--- src/rtl/id_bypass_scoreboard_pkg.sv ---
// Shared MIPS32 pipeline definitions: register address width, bypass stage numbering
// and the scoreboard entry layout.
package mips_pipe_pkg;

  localparam int REG_AW        = 5;
  localparam int FWD_DEPTH_DEF = 3;
  localparam int FWD_SRC_RF    = 0;

  localparam int STG_IDEX  = 1;
  localparam int STG_EXMEM = 2;
  localparam int STG_MEMWB = 3;

  typedef struct packed {
    logic              v;
    logic [REG_AW-1:0] rd;
    logic              ld;
  } sb_entry_t;

endpackage

--- src/rtl/id_bypass_scoreboard_if.sv ---
// ID-stage bypass bus: operand/destination info from decode, select and stall back to it.
interface id_bypass_scoreboard_if #(
  parameter int NUM_SRC = 2,
  parameter int REG_AW  = 5,
  parameter int SEL_W   = 2
);
  logic                      id_valid;
  logic [NUM_SRC*REG_AW-1:0] id_src;
  logic [NUM_SRC-1:0]        id_src_used;
  logic [REG_AW-1:0]         id_rd;
  logic                      id_reg_write;
  logic                      id_is_load;
  logic                      flush;
  logic [NUM_SRC*SEL_W-1:0]  fwd_sel;
  logic                      stall;
  logic [31:0]               stall_cycles;

  modport master (
    output id_valid, id_src, id_src_used, id_rd, id_reg_write, id_is_load, flush,
    input  fwd_sel, stall, stall_cycles
  );

  modport slave (
    input  id_valid, id_src, id_src_used, id_rd, id_reg_write, id_is_load, flush,
    output fwd_sel, stall, stall_cycles
  );
endinterface

--- src/rtl/id_bypass_scoreboard_prio_sel.sv ---
// Per-operand priority encoder: picks the youngest matching stage and reports
// whether that producer's result is still unavailable.
module bypass_prio_sel #(
  parameter int FWD_DEPTH = 3,
  parameter int SEL_W     = 2
) (
  input  logic [FWD_DEPTH-1:0] match,
  input  logic [FWD_DEPTH-1:0] ready,
  output logic [SEL_W-1:0]     sel,
  output logic                 not_ready
);

  // Scan oldest to youngest so the youngest match is the last one written.
  always_comb begin
    sel       = '0;
    not_ready = 1'b0;
    for (int k = FWD_DEPTH; k >= 1; k--) begin
      if (match[k-1]) begin
        sel       = SEL_W'(k);
        not_ready = ~ready[k-1];
      end
    end
  end

endmodule

--- src/rtl/id_bypass_scoreboard.sv ---
// ID-stage operand bypass select and load-use interlock driven by a shift-register
// scoreboard of in-flight destinations, plus a saturating stall-cycle counter.
module id_bypass_scoreboard #(
  parameter int NUM_SRC    = 2,
  parameter int FWD_DEPTH  = mips_pipe_pkg::FWD_DEPTH_DEF,
  parameter int REG_AW     = mips_pipe_pkg::REG_AW,
  parameter int ALU_READY  = 2,
  parameter int LOAD_READY = 3
) (
  input  logic                 clk,
  input  logic                 reset,
  id_bypass_scoreboard_if.slave sb
);
  import mips_pipe_pkg::*;

  localparam int SEL_W = $clog2(FWD_DEPTH + 1);

  if (!(ALU_READY >= 1 && ALU_READY <= LOAD_READY && LOAD_READY <= FWD_DEPTH)) begin : g_bad_ready
    $error("id_bypass_scoreboard: need 1 <= ALU_READY <= LOAD_READY <= FWD_DEPTH");
  end
  if (REG_AW != mips_pipe_pkg::REG_AW) begin : g_bad_aw
    $error("id_bypass_scoreboard: REG_AW must match the pipeline package");
  end

  logic [FWD_DEPTH-1:0] v_q;
  logic [FWD_DEPTH-1:0] ld_q;
  logic [REG_AW-1:0]    rd_q [FWD_DEPTH];
  logic [FWD_DEPTH-1:0] rdy;
  logic [NUM_SRC-1:0]   nr;
  logic [NUM_SRC*SEL_W-1:0] sel_all;
  logic                 stall;
  logic [31:0]          stall_cnt;
  logic [31:0]          stall_cnt_nxt;
  sb_entry_t            ent_in;

  function automatic logic [31:0] sat_inc(input logic [31:0] x);
    return (x == 32'hFFFF_FFFF) ? x : x + 32'd1;
  endfunction

  // Stalled or flushed instructions enter as bubbles; r0 is never tracked.
  always_comb begin
    ent_in.v  = sb.id_valid & sb.id_reg_write & (sb.id_rd != '0) & ~stall & ~sb.flush;
    ent_in.rd = sb.id_rd;
    ent_in.ld = sb.id_is_load;
  end

  // Stage boundary: ID -> scoreboard entry 1, entry k -> entry k+1.
  always_ff @(posedge clk) begin
    if (reset) begin
      v_q <= '0;
    end else begin
      for (int k = FWD_DEPTH - 1; k >= 1; k--) v_q[k] <= v_q[k-1];
      v_q[STG_IDEX-1] <= ent_in.v;
    end
  end

  always_ff @(posedge clk) begin
    for (int k = FWD_DEPTH - 1; k >= 1; k--) begin
      rd_q[k] <= rd_q[k-1];
      ld_q[k] <= ld_q[k-1];
    end
    rd_q[STG_IDEX-1] <= ent_in.rd;
    ld_q[STG_IDEX-1] <= ent_in.ld;
  end

  always_comb begin
    rdy = '0;
    for (int k = 0; k < FWD_DEPTH; k++) begin
      rdy[k] = ld_q[k] ? ((k + 1) >= LOAD_READY) : ((k + 1) >= ALU_READY);
    end
  end

  for (genvar i = 0; i < NUM_SRC; i++) begin : g_src
    logic [REG_AW-1:0]    src;
    logic [FWD_DEPTH-1:0] match;
    logic [SEL_W-1:0]     sel;

    assign src = sb.id_src[i*REG_AW +: REG_AW];

    always_comb begin
      match = '0;
      for (int k = 0; k < FWD_DEPTH; k++) begin
        match[k] = sb.id_src_used[i] & v_q[k] & (rd_q[k] == src) & (src != '0);
      end
    end

    bypass_prio_sel #(
      .FWD_DEPTH (FWD_DEPTH),
      .SEL_W     (SEL_W)
    ) u_sel (
      .match     (match),
      .ready     (rdy),
      .sel       (sel),
      .not_ready (nr[i])
    );

    assign sel_all[i*SEL_W +: SEL_W] = sel;
  end

  // Flush squashes the ID instruction, so it can never be held.
  assign stall         = sb.id_valid & ~sb.flush & (|nr);
  assign stall_cnt_nxt = stall ? sat_inc(stall_cnt) : stall_cnt;

  always_ff @(posedge clk) begin
    if (reset) stall_cnt <= '0;
    else       stall_cnt <= stall_cnt_nxt;
  end

  assign sb.fwd_sel      = sel_all;
  assign sb.stall        = stall;
  assign sb.stall_cycles = stall_cnt;

endmodule
--- src/flat_wrapper.sv ---
// flat-port wrapper written by rule: the top's interface ports become plain ports
module id_bypass_scoreboard_flat import mips_pipe_pkg::*;
#(
  parameter int NUM_SRC    = 2,
  parameter int FWD_DEPTH  = mips_pipe_pkg::FWD_DEPTH_DEF,
  parameter int REG_AW     = mips_pipe_pkg::REG_AW,
  parameter int ALU_READY  = 2,
  parameter int LOAD_READY = 3
)
  (clk, reset, sb_id_valid, sb_id_src, sb_id_src_used, sb_id_rd, sb_id_reg_write, sb_id_is_load, sb_flush, sb_fwd_sel, sb_stall, sb_stall_cycles);
  id_bypass_scoreboard_if #(.NUM_SRC(NUM_SRC), .REG_AW(REG_AW)) sb_i ();
  input  logic clk;
  input  logic reset;
  input wire logic [$bits(sb_i.id_valid)-1:0] sb_id_valid;
  input wire logic [$bits(sb_i.id_src)-1:0] sb_id_src;
  input wire logic [$bits(sb_i.id_src_used)-1:0] sb_id_src_used;
  input wire logic [$bits(sb_i.id_rd)-1:0] sb_id_rd;
  input wire logic [$bits(sb_i.id_reg_write)-1:0] sb_id_reg_write;
  input wire logic [$bits(sb_i.id_is_load)-1:0] sb_id_is_load;
  input wire logic [$bits(sb_i.flush)-1:0] sb_flush;
  output wire logic [$bits(sb_i.fwd_sel)-1:0] sb_fwd_sel;
  output wire logic [$bits(sb_i.stall)-1:0] sb_stall;
  output wire logic [$bits(sb_i.stall_cycles)-1:0] sb_stall_cycles;
  assign sb_i.id_valid = sb_id_valid;
  assign sb_i.id_src = sb_id_src;
  assign sb_i.id_src_used = sb_id_src_used;
  assign sb_i.id_rd = sb_id_rd;
  assign sb_i.id_reg_write = sb_id_reg_write;
  assign sb_i.id_is_load = sb_id_is_load;
  assign sb_i.flush = sb_flush;
  assign sb_fwd_sel = sb_i.fwd_sel;
  assign sb_stall = sb_i.stall;
  assign sb_stall_cycles = sb_i.stall_cycles;
  id_bypass_scoreboard #(.NUM_SRC(NUM_SRC), .FWD_DEPTH(FWD_DEPTH), .REG_AW(REG_AW), .ALU_READY(ALU_READY), .LOAD_READY(LOAD_READY)) u_core (.clk(clk), .reset(reset), .sb(sb_i));
endmodule
--- config.mk ---
export PLATFORM = asap7
export DESIGN_NAME = id_bypass_scoreboard_flat
export DESIGN_NICKNAME = d
export VERILOG_FILES = /design/src/rtl/id_bypass_scoreboard_pkg.sv /design/src/rtl/id_bypass_scoreboard_if.sv /design/src/rtl/id_bypass_scoreboard_prio_sel.sv /design/src/rtl/id_bypass_scoreboard.sv /design/src/flat_wrapper.sv
export SDC_FILE = /design/constraint.sdc
export NUM_CORES = 1
export LEC_CHECK = 0
export BUFFER_PORTS_ARGS = -buffer_cell BUFx4_ASAP7_75t_R
export CAP_MARGIN = 15
export CORE_MARGIN = 2
export CORE_UTILIZATION = 35
export CORNER = BC
export CTS_BUF_LIST = BUFx2_ASAP7_75t_R
export DETAILED_ROUTE_END_ITERATION = 12
export SYNTH_ARGS = -nofsm -noshare
export SYNTH_HDL_FRONTEND = slang
export SYNTH_SLANG_ARGS = --single-unit
--- constraint.sdc ---
# times in ps, capacitances in fF
create_clock -name clk -period 310 [get_ports clk]
set_input_delay 46.5 -clock clk [delete_from_list [all_inputs] [get_ports clk]]
set_output_delay 46.5 -clock clk [all_outputs]
set_load 10 [all_outputs]
==> results of run 1 <==
## cell usage after synthesis, types with 2 or more instances
master | n | area [um2]
AND2x2 | 2 | 0.175
AND3x1 | 14 | 1.22
AND4x1 | 2 | 0.204
AND5x1 | 6 | 0.700
AO21x1 | 13 | 1.14
AOI211x1 | 4 | 0.700
AOI21x1 | 6 | 0.700
AOI221x1 | 2 | 0.408
BUFx2 | 3 | 0.219
BUFx3 | 3 | 0.262
DFFHQNx1 | 52 | 15.2
INVx1 | 56 | 2.45
NAND2x1 | 6 | 0.525
NOR2x1 | 11 | 0.962
NOR3x1 | 2 | 0.321
OA211x2 | 6 | 0.700
OA21x2 | 17 | 1.74
OAI21x1 | 9 | 1.05
OR2x2 | 4 | 0.350
OR2x4 | 3 | 0.350
OR3x1 | 7 | 0.612
OR4x1 | 16 | 1.63
OR5x1 | 10 | 1.17
XNOR2x2 | 20 | 3.21
XOR2x2 | 7 | 1.12
## cells by family (layout without fill, tap and decap cells)
| group | count (synthesis) | in the layout | synth area share, % |
|---|---|---|---|
| XOR/XNOR | 28 | 28 | 11.6 |
| AND/OR/NAND/NOR | 88 | 88 | 23.1 |
| AO/OA/AOI/OAI | 60 | 60 | 18.0 |
| buffers and inverters | 64 | 138 | 8.10 |
| flip-flops | 52 | 52 | 39.2 |
## final cells by class
class	instances	share of cell area, %
multi-input cells	176	42.5
flip-flops and latches	52	31.4
repair buffers	73	15.1
inverters	57	5.20
well taps	76	4.60
clock buffers	5	0.756
clock inverters	3	0.454
## registers in the layout (all words and copies together) (netlist names)
signal                  cells
u_core.ld_q                 2
u_core.v_q                  3
u_core.rd_q                15
u_core.sb.stall_cycles     32
## path summary, 6_finish.rpt
| kind | start | to | cells past startpoint |
|---|---|---|---|
| setup / recovery | u_core.rd_q[0][9]$_DFF_P_ | sb_stall | 7 |
| setup reg to reg | u_core.sb.stall_cycles[3]$_SDFFE_PP0P_ | u_core.sb.stall_cycles[23]$_SDFFE_PP0P_ | 7 |
| hold / removal | sb_id_is_load | u_core.ld_q[0]$_DFF_P_ | 1 |
| hold reg to reg | u_core.ld_q[0]$_DFF_P_ | u_core.ld_q[1]$_DFF_P_ | 1 |
## worst max-delay path: stages, from the launching register on
cell      delay (ps)
DFFHQNx1          50
XNOR2x2           28
OR4x1             26
OR4x1             32
AO21x2            22
AO21x1            19
INVx2              9
BUFx4f            19
## stage by stage
| stage | utilization (%) | setup WS (ps) | cell area, um2 | cells |
|---|---|---|---|---|
| after detailed placement | 44.1 | 22.0 | 47.2 | 430 |
| final | 45.1 | 12.7 | 48.2 | 442 |
| after global placement | 44.1 | 24.4 | 47.2 | 430 |
| after floorplan | - | 32.6 | 38.7 | 292 |
| after CTS | 44.9 | 3.04 | 48.0 | 440 |
| after global routing | 45.1 | 2.49 | 48.2 | 442 |
## metal layers
| metal | track usage, % | part of all wire, % | vias to the layer above |
|---|---|---|---|
| M7 | 0 | 0 | - |
| M1 | - | - | 1148 |
| M4 | 1.87 | 7.9 | 43 |
| M2 | 10.5 | 40 | 1479 |
| M3 | 9.20 | 47 | 127 |
| M6 | 0 | 0 | 0 |
| M5 | 1.70 | 4.4 | 0 |
## repair_timing
action,in CTS,in global routing
setup endpoints to repair,1,1
pin swaps,1,3
cloned,0,0
resized for setup,2,1
setup buffers,2,2
## power by group through the flow
stage / combinational, W / sequential (W) / clock, W
6_report: 0.0000490 / 0.000257 / 0.000113
5_1_grt: 0.0000508 / 0.000258 / 0.000123
4_1_cts: 0.0000492 / 0.000257 / 0.000117
3_5_place_dp: 0.0000486 / 0.000266 / 0
3_3_place_gp: 0.0000485 / 0.000266 / 0
2_1_floorplan: 0.0000322 / 0.000266 / 0
==> impl_metrics.toml, run 1 <==
[placed_design]
port_buffers = 59
gp_congestion = 0.536
hpwl_um = 674

[cts]
clk_pin_slew_ps = 36
cts_max_path_buffers = 2
htreeDepth = 2
numCtsBuffers = 5
cts_tree = "built"
clkSinkCount = 52
ctsRootBufferMaster = "BUFx2"
clk_latency_ps = 44
cts-hold-fix-buffers = 0

[yosys]
synth_nets = 315
synth_flop_cell = "DFFHQNx1"
netlist_area_um2 = 38.7
yosys_register_bits = 52
avgSynthCellArea_um2 = 0.133
yosysUniqueCellTypes = 36
async_flop_share_pct = 0
seq_area_frac_synth_pct = 39.2
syn_inst = 292
yosysWarnings = 2

[floorplanning]
io_pins = 60
dieArea_um2 = 211
die_w_um = 14.5
placement_rows = 38
core_area_um2 = 107
initial_core_util_pct = 36.2
die_y_um = 14.5

[critical_path]
r2r_slack_ps = 21
worst-endpoint-arrival_ps = 251
crit_type = "reg2out"
cp-start-kind = "flop"
crit_path_max_fanout = 3
cp.required_ps = 264
crit_path_end_kind = "primary output"

[global_routing]
track_usage_pct = 4.78
grt_max_degree = 22
grt-ovfl-total = 0
first_global_vias = 2624
grt_pass1_wl_um = 1310

[run]
max_cap_violations = 0

[drt]
wl_per_cell_um = 1.89
routed_wl_um = 835
drtIter0Drc = 26
drtAntennaViolNets = 0
dr_wl_m4_um = 66
drc = 0
firstDrtPassIters = 2
m3WireLength_um = 396
vias = 2797
wl_m2_um = 334
vias_per_cell = 6.33

[timing]
rsz0062_at_grt = "no"
slew_viol_final = 0
fin_crit_ps = 297
finalSetupViolCount = 0
tightest_slew_ps = 104
min_period_over_period_pct = 95.9
fmax_mhz = 3360
fin_tns_setup_ps = 0
max_slew_margin_pct = 67.4
hold_violations = 0
whs_ps = 5.23
finalClockSkew_ps = 4.60

[cells_and_area]
drive_gt1_share_pct = 40.7
regArea_um2 = 15.2
fill_cells = 549
nets = 388
multi_input_area_um2 = 20.5
final_common_cell = "BUFx4"
area_delta_synth_final_pct = 24.6
mostFrequentLayoutCells = "BUFx4 (58), INVx1 (56), DFFHQNx1 (52)"
num_antenna_cells = 0

[power]
p_leak_nw = 32.3
comb_power_share_pct = 11.7
swShare_pct = 25.7
irDropWorstVdd_mv = 2.48
switchingPower_w = 0.000108
p_per_area_nw_per_um2 = 8700
internal_power_w = 0.000312
clkPwrFrac_pct = 27.0
pwr-share-seq_pct = 61.3
power_w = 0.000419

[worst_hold_path]
worstHoldPathType = "in2reg"

[run_status]
status = "finished, final reports clean"
Note: power is estimated with default switching activity, not from simulation.
==> run 2, diff against run 1 <==
- ABC_AREA: default -> 1
==> run 2 against run 1 <==
Register-to-register slack improved by 21 ps; highest routed layer unchanged; fmax rose by 3.3%; area after synthesis increased by 45%; clock skew rose by 0.19 ps; final area is 34% higher; clock power rose by 5%; setup slack better by 9.6 ps.
==> impl_metrics.toml, run 2 <==
[placed_design]
port_buffers = 59
post-place-ws_ps = 40.8
gp_congestion = 0.561
hpwl_um = 910

[global_routing]
grt_util_m2_pct = 11.1
grt-ovfl-total = 0
grt_util_m3_pct = 10.0
grt_max_degree = 34
track_usage_pct = 5.08
m4_usage_pct = 2.26
grt_pass1_wl_um = 1810
busiest_layer = "M2"
first_global_vias = 3459

[drt]
vias = 3696
routed_wl_um = 1160
firstDrtPassIters = 3
drtIter0Drc = 101
drtAntennaViolNets = 0
wl_per_cell_um = 1.95
vias_per_cell = 6.20
drc = 0

[critical_path]
crit_type = "reg2out"
crit_path_max_fanout = 6
cp.depth = 8
worst-endpoint-arrival_ps = 241
cp.required_ps = 264
crit_slowest_cell = "DFFHQNx1"
r2r_slack_ps = 42
crit_path_end = "sb_stall"
crit_buf_inv = 1
worstPathCellList = "NAND2x1 -> NAND2x1 -> NOR2x1 -> NAND2x1 -> NOR2x1 -> OAI21x1 -> AOI21x1 -> BUFx4"
cpLargestDelayFamily = "simple AND/OR/NAND/NOR gates"
crit_top_cell = "NAND2x1"
cp-start-kind = "flop"
worstRegToRegCells = 10
crit_path_end_kind = "primary output"
cpPeakStageDelay_ps = 64
cp-startpoint = "u_core.rd_q[0][6]$_DFF_P_"
reg2reg_to = "u_core.sb.stall_cycles[30]$_SDFFE_PP0P_"
r2r_start = "u_core.sb.stall_cycles[3]$_SDFFE_PP0P_"

[cts]
htreeDepth = 2
clk_latency_ps = 46
cts.repair.resized = 0
cts_max_path_buffers = 2
numCtsBuffers = 5
clk_pin_slew_ps = 37
clkSinkCount = 52
ctsRootBufferMaster = "BUFx2"
cts_tree = "built"

[yosys]
synth_comb_area_leader = "simple AND/OR/NAND/NOR gates"
syn_inst = 449
synth_top_area_share_pct = 27.0
synthAdderAreaFrac_pct = 0
synth_common_cells = "NOR2x1 (66), INVx1 (63), DFFHQNx1 (52)"
async_flop_share_pct = 0
yosys_register_bits = 52
seq_area_frac_synth_pct = 27.0
synth_nets = 472
synth-compound-area-share_pct = 15.9
yosys.area_share.simple_pct = 35.7
avgSynthCellArea_um2 = 0.125
synthXorXnorAreaFrac_pct = 12.6
synth_flop_cell = "DFFHQNx1"
synth.most_common_cell = "NOR2x1"
netlist_area_um2 = 56.2
synth_area_leader_cell = "DFFHQNx1"
yosysUniqueCellTypes = 28
yosys-top-cells-area = "DFFHQNx1 (27%), NAND3x1 (11%), NOR2x1 (10%), AOI21x1 (7.9%), OAI21x1 (7.3%)"
yosysWarnings = 2

[timing]
fin_crit_ps = 288
fin_tns_setup_ps = 0
fmax_mhz = 3470
tightest_slew_ps = 116
min_period_over_period_pct = 92.8
finalSetupViolCount = 0
hold_violations = 0
fin_ws_ps = 22.2
slew_viol_final = 0
max_slew_margin_pct = 63.9
rsz0062_at_grt = "no"
finalClockSkew_ps = 4.79

[cells_and_area]
fill_cells = 794
largest_register_ffs = 32
post-route-util_pct = 41.2
drive_gt1_share_pct = 29.2
final_common_cell = "NOR2x1"
nets = 526
area_delta_synth_final_pct = 14.7
num_antenna_cells = 0
mostFrequentLayoutCells = "NOR2x1 (66), INVx1 (63), BUFx4 (59)"

[run]
max_cap_violations = 0

[run_status]
status = "finished, final reports clean"

[floorplanning]
die_w_um = 16.7
core_area_um2 = 156
die_y_um = 16.7
initial_core_util_pct = 36.0
placement_rows = 46
dieArea_um2 = 278
io_pins = 60

[power]
p_leak_nw = 41.3
irDropWorstVdd_mv = 2.65
power_w = 0.000440
p_per_area_nw_per_um2 = 6820

[worst_hold_path]
worstHoldPathType = "in2reg"
-- run 2: final cells by class --
cell class | count | area [um2] | area share [%]
sequential | 52 | 15.2 | 23.5
inverter | 66 | 2.93 | 4.55
multi-input combinational | 308 | 36.1 | 56.0
clock buffer | 5 | 0.365 | 0.565
clock inverter | 3 | 0.233 | 0.362
timing repair buffer | 70 | 7.01 | 10.9
tap | 92 | 2.68 | 4.16
-- run 2: repair_timing --
action / CTS / global route
endpoints found under the hold margin: 0 / 6
hold buffers: 0 / 6
setup endpoints to repair: 0 / 0
setup buffers: 0 / 0
-- run 2: per-layer routing --
layer	wire length, um	vias up
M1	-	1512
M2	490	2024
M3	559	129
M4	87	31
M5	27	0
M6	0	0
M7	0	-
-- run 2: cells by family after synthesis --
logic type | after synthesis
AOI/OAI and AO/OA | 77
xor gates and xnor gates | 44
buffers and inverters | 89
DFF | 52
and+or+nand+nor | 187
-- run 2: where the power goes --
part	total (W)	switching [W]	internal (W)
combinational	0.0000619	0.0000280	0.0000339
clock	0.000119	0.0000909	0.0000281
sequential	0.000259	0.00000625	0.000252
-- run 2: through the flow --
step | instances | cell area [um2] | hold WS [ps]
finish | 596 | 64.5 | 15.1
global route | 596 | 64.5 | 10.5
CTS | 590 | 64.0 | 0.959
detailed placement | 582 | 63.4 | 29.7
global placement | 582 | 63.4 | 28.8
floorplan | 449 | 56.2 | 28.2
-- run 2: worst min-delay path by stage --
stage | startpoint | to | depth (start not counted) | slack (ps)
floorplan | u_core.ld_q[0]$_DFF_P_ | u_core.ld_q[1]$_DFF_P_ | 1 | 28
global placement | u_core.ld_q[0]$_DFF_P_ | u_core.ld_q[1]$_DFF_P_ | 1 | 29
detailed placement | u_core.ld_q[0]$_DFF_P_ | u_core.ld_q[1]$_DFF_P_ | 1 | 30
CTS | sb_id_is_load | u_core.ld_q[0]$_DFF_P_ | 1 | 1
global route | sb_id_is_load | u_core.ld_q[0]$_DFF_P_ | 2 | 10
finish | sb_id_rd[3] | u_core.rd_q[0][3]$_DFF_P_ | 2 | 15
==> run 3, diff against run 2 <==
- SYNTH_HIERARCHICAL: default -> 1
- SYNTH_MINIMUM_KEEP_SIZE: default -> 0
==> run 3 against run 2 <==
Die area is 3.2% lower; sequential power hardly changed; count of clock-buffer cells in the layout stayed put; sequential cell count stayed put; clock power is 9% higher; hold slack worse by 2.6 ps.
==> impl_metrics.toml, run 3 <==
[run_status]
status = "finished, final reports clean"

[timing]
finalSetupViolCount = 0
hold_violations = 0
min_period_over_period_pct = 99.0
tightest_slew_ps = 86.3
fin_ws_ps = 3.06
fin_crit_ps = 307
max_slew_margin_pct = 73.0
finalClockSkew_ps = 5.08
fmax_mhz = 3260
fin_tns_setup_ps = 0
rsz0062_at_grt = "yes"
slew_viol_final = 0

[yosys]
seq_area_frac_synth_pct = 28.2
synth.most_common_cell = "NOR2x1"
yosysUniqueCellTypes = 36
synth_top_area_share_pct = 28.2
yosys-top-cells-area = "DFFHQNx1 (28%), NOR2x1 (13%), NAND2x1 (11%), AOI21x1 (6.3%), OAI21x1 (6.1%)"
synth_flop_cell = "DFFHQNx1"
syn_inst = 457
yosysWarnings = 36
async_flop_share_pct = 0
yosys_register_bits = 52
avgSynthCellArea_um2 = 0.118
synth_area_leader_cell = "DFFHQNx1"
synth_common_cells = "NOR2x1 (82), INVx1 (69), NAND2x1 (69)"
netlist_area_um2 = 53.8

[critical_path]
worstPathCellList = "XNOR2x2 -> OR4x1 -> NOR2x1 -> AND3x1 -> AOI21x1 -> AOI21x1 -> NOR2x1 -> NOR2x1 -> BUFx6f -> BUFx12f"
reg2reg_to = "u_core/sb.stall_cycles[16]$_SDFFE_PP0P_"
crit_type = "reg2out"
crit_path_end_kind = "primary output"
cpPeakStageDelay_ps = 52
r2r_slack_ps = 10
crit_top_cell = "NOR2x1"
cp-startpoint = "u_core/rd_q[0][6]$_DFF_P_"
worstRegToRegCells = 15
crit_slowest_cell = "DFFHQNx1"
r2r_start = "u_core/rd_q[0][6]$_DFF_P_"
cp.required_ps = 264
crit_buf_inv = 2
crit_path_max_fanout = 3
cp-start-kind = "flop"
cpLargestDelayFamily = "simple AND/OR/NAND/NOR gates"
worst-endpoint-arrival_ps = 260

[placed_design]
port_buffers = 59
place_area_um2 = 62.8
gp_congestion = 0.570
hpwl_um = 1000
post-place-ws_ps = 5.12

[floorplanning]
dieArea_um2 = 269
die_w_um = 16.4
io_pins = 60
core_area_um2 = 150
die_y_um = 16.4
initial_core_util_pct = 36.0
placement_rows = 45

[run]
max_cap_violations = 0

[cells_and_area]
largest_register_ffs = 32
area_delta_synth_final_pct = 19.8
design_area_um2 = 64.5
fill_cells = 816
num_antenna_cells = 0
regArea_um2 = 15.2
multi_input_area_um2 = 34.4
drive_gt1_share_pct = 30.0
post-route-util_pct = 43.1
mostFrequentLayoutCells = "NOR2x1 (82), INVx1 (69), NAND2x1 (69)"
final_common_cell = "NOR2x1"
nets = 562

[drt]
routed_wl_um = 1200
m3WireLength_um = 569
vias_per_cell = 6.01
drc = 0
firstDrtPassIters = 3
wl_m2_um = 501
vias = 3785
dr_wl_m4_um = 96
wl_per_cell_um = 1.91
drtAntennaViolNets = 0
drtIter0Drc = 57

[power]
internal_power_w = 0.000317
clkPwrFrac_pct = 29.4
swShare_pct = 28.4
p_per_area_nw_per_um2 = 6870
p_leak_nw = 39.0
irDropWorstVdd_mv = 2.15
comb_power_share_pct = 12.4
switchingPower_w = 0.000126
pwr-share-seq_pct = 58.2

[worst_hold_path]
hold_path_depth = 2
worstHoldPathType = "in2reg"
hold_end = "u_core/ld_q[0]$_DFF_P_"
hold_start = "sb_id_is_load"

[global_routing]
track_usage_pct = 5.59
grt-ovfl-total = 0
first_global_vias = 3699
grt_max_degree = 24
grt_pass1_wl_um = 1900

[cts]
clk_pin_slew_ps = 40
htreeDepth = 2
numCtsBuffers = 5
clkSinkCount = 52
ctsRootBufferMaster = "BUFx2"
clk_latency_ps = 47
cts_max_path_buffers = 2
cts_tree = "built"
[run 3: changes by cell type after synthesis, sizes merged, moves of 11 or more]
cell	previous run	this run
NAND3	39	6
NAND2	42	75
BUF	23	10
XOR2	25	14
NOR2	67	90
XNOR2	19	4
[run 3: power by group through the flow]
stage	sequential, W	clock (W)	combinational [W]
global route	0.000259	0.000139	0.0000575
global placement	0.000267	0	0.0000521
CTS	0.000258	0.000133	0.0000552
detailed placement	0.000267	0	0.0000523
floorplan	0.000266	0	0.0000344
finish	0.000258	0.000130	0.0000551
[run 3: layout make-up]
type | count | share of cell area, %
repair buffers | 83 | 12.9
well taps | 90 | 4.07
clock buffers | 5 | 0.565
clock inverters | 3 | 0.520
inverters | 71 | 4.86
flip-flops and latches | 52 | 23.5
tie cells | 4 | 0.271
multi-input cells | 322 | 53.3
[run 3: logic make-up after synthesis]
group,Yosys count,synth area share (%)
compound gates,82,17.7
flops,52,28.2
xor+xnor,18,5.36
simple gates,222,40.7
other cells,2,0.162
buf+inv,81,7.96
[run 3: through the flow]
step	total power (W)	hold WS, ps	cells
global route	0.000455	7.94	630
detailed placement	0.000320	28.6	612
CTS	0.000446	10.6	630
finish	0.000443	12.5	630
floorplan	0.000300	28.2	459
global placement	0.000319	28.9	612
[run 3: timing repair]
| item | 4_1_cts | 5_1_grt |
|---|---|---|
| setup buffers | 4 | 0 |
| hold buffers | 6 | 0 |
| resized for setup | 5 | 0 |
| endpoints found under the setup margin | 1 | 1 |
| pin swaps | 3 | 3 |
| endpoints found under the hold margin | 6 | 0 |
[run 3: worst max-delay path by stage]
stage	depth (start not counted)	to
5_1_grt	10	sb_stall
6_report	10	sb_stall
4_1_cts	10	sb_stall
3_5_place_dp	14	u_core/sb.stall_cycles[10]$_SDFFE_PP0P_
3_3_place_gp	14	u_core/sb.stall_cycles[10]$_SDFFE_PP0P_
2_1_floorplan	15	u_core/sb.stall_cycles[21]$_SDFFE_PP0P_
[run 3: per-layer routing]
metal | part of all wire (%) | GRT usage (%) | vias up
M6 | 0 | 0 | 0
M2 | 42 | 12.5 | 1992
M4 | 8.0 | 2.18 | 37
M3 | 47 | 11.1 | 159
M7 | 0 | 0 | -
M5 | 3.1 | 1.26 | 0
M1 | - | - | 1597
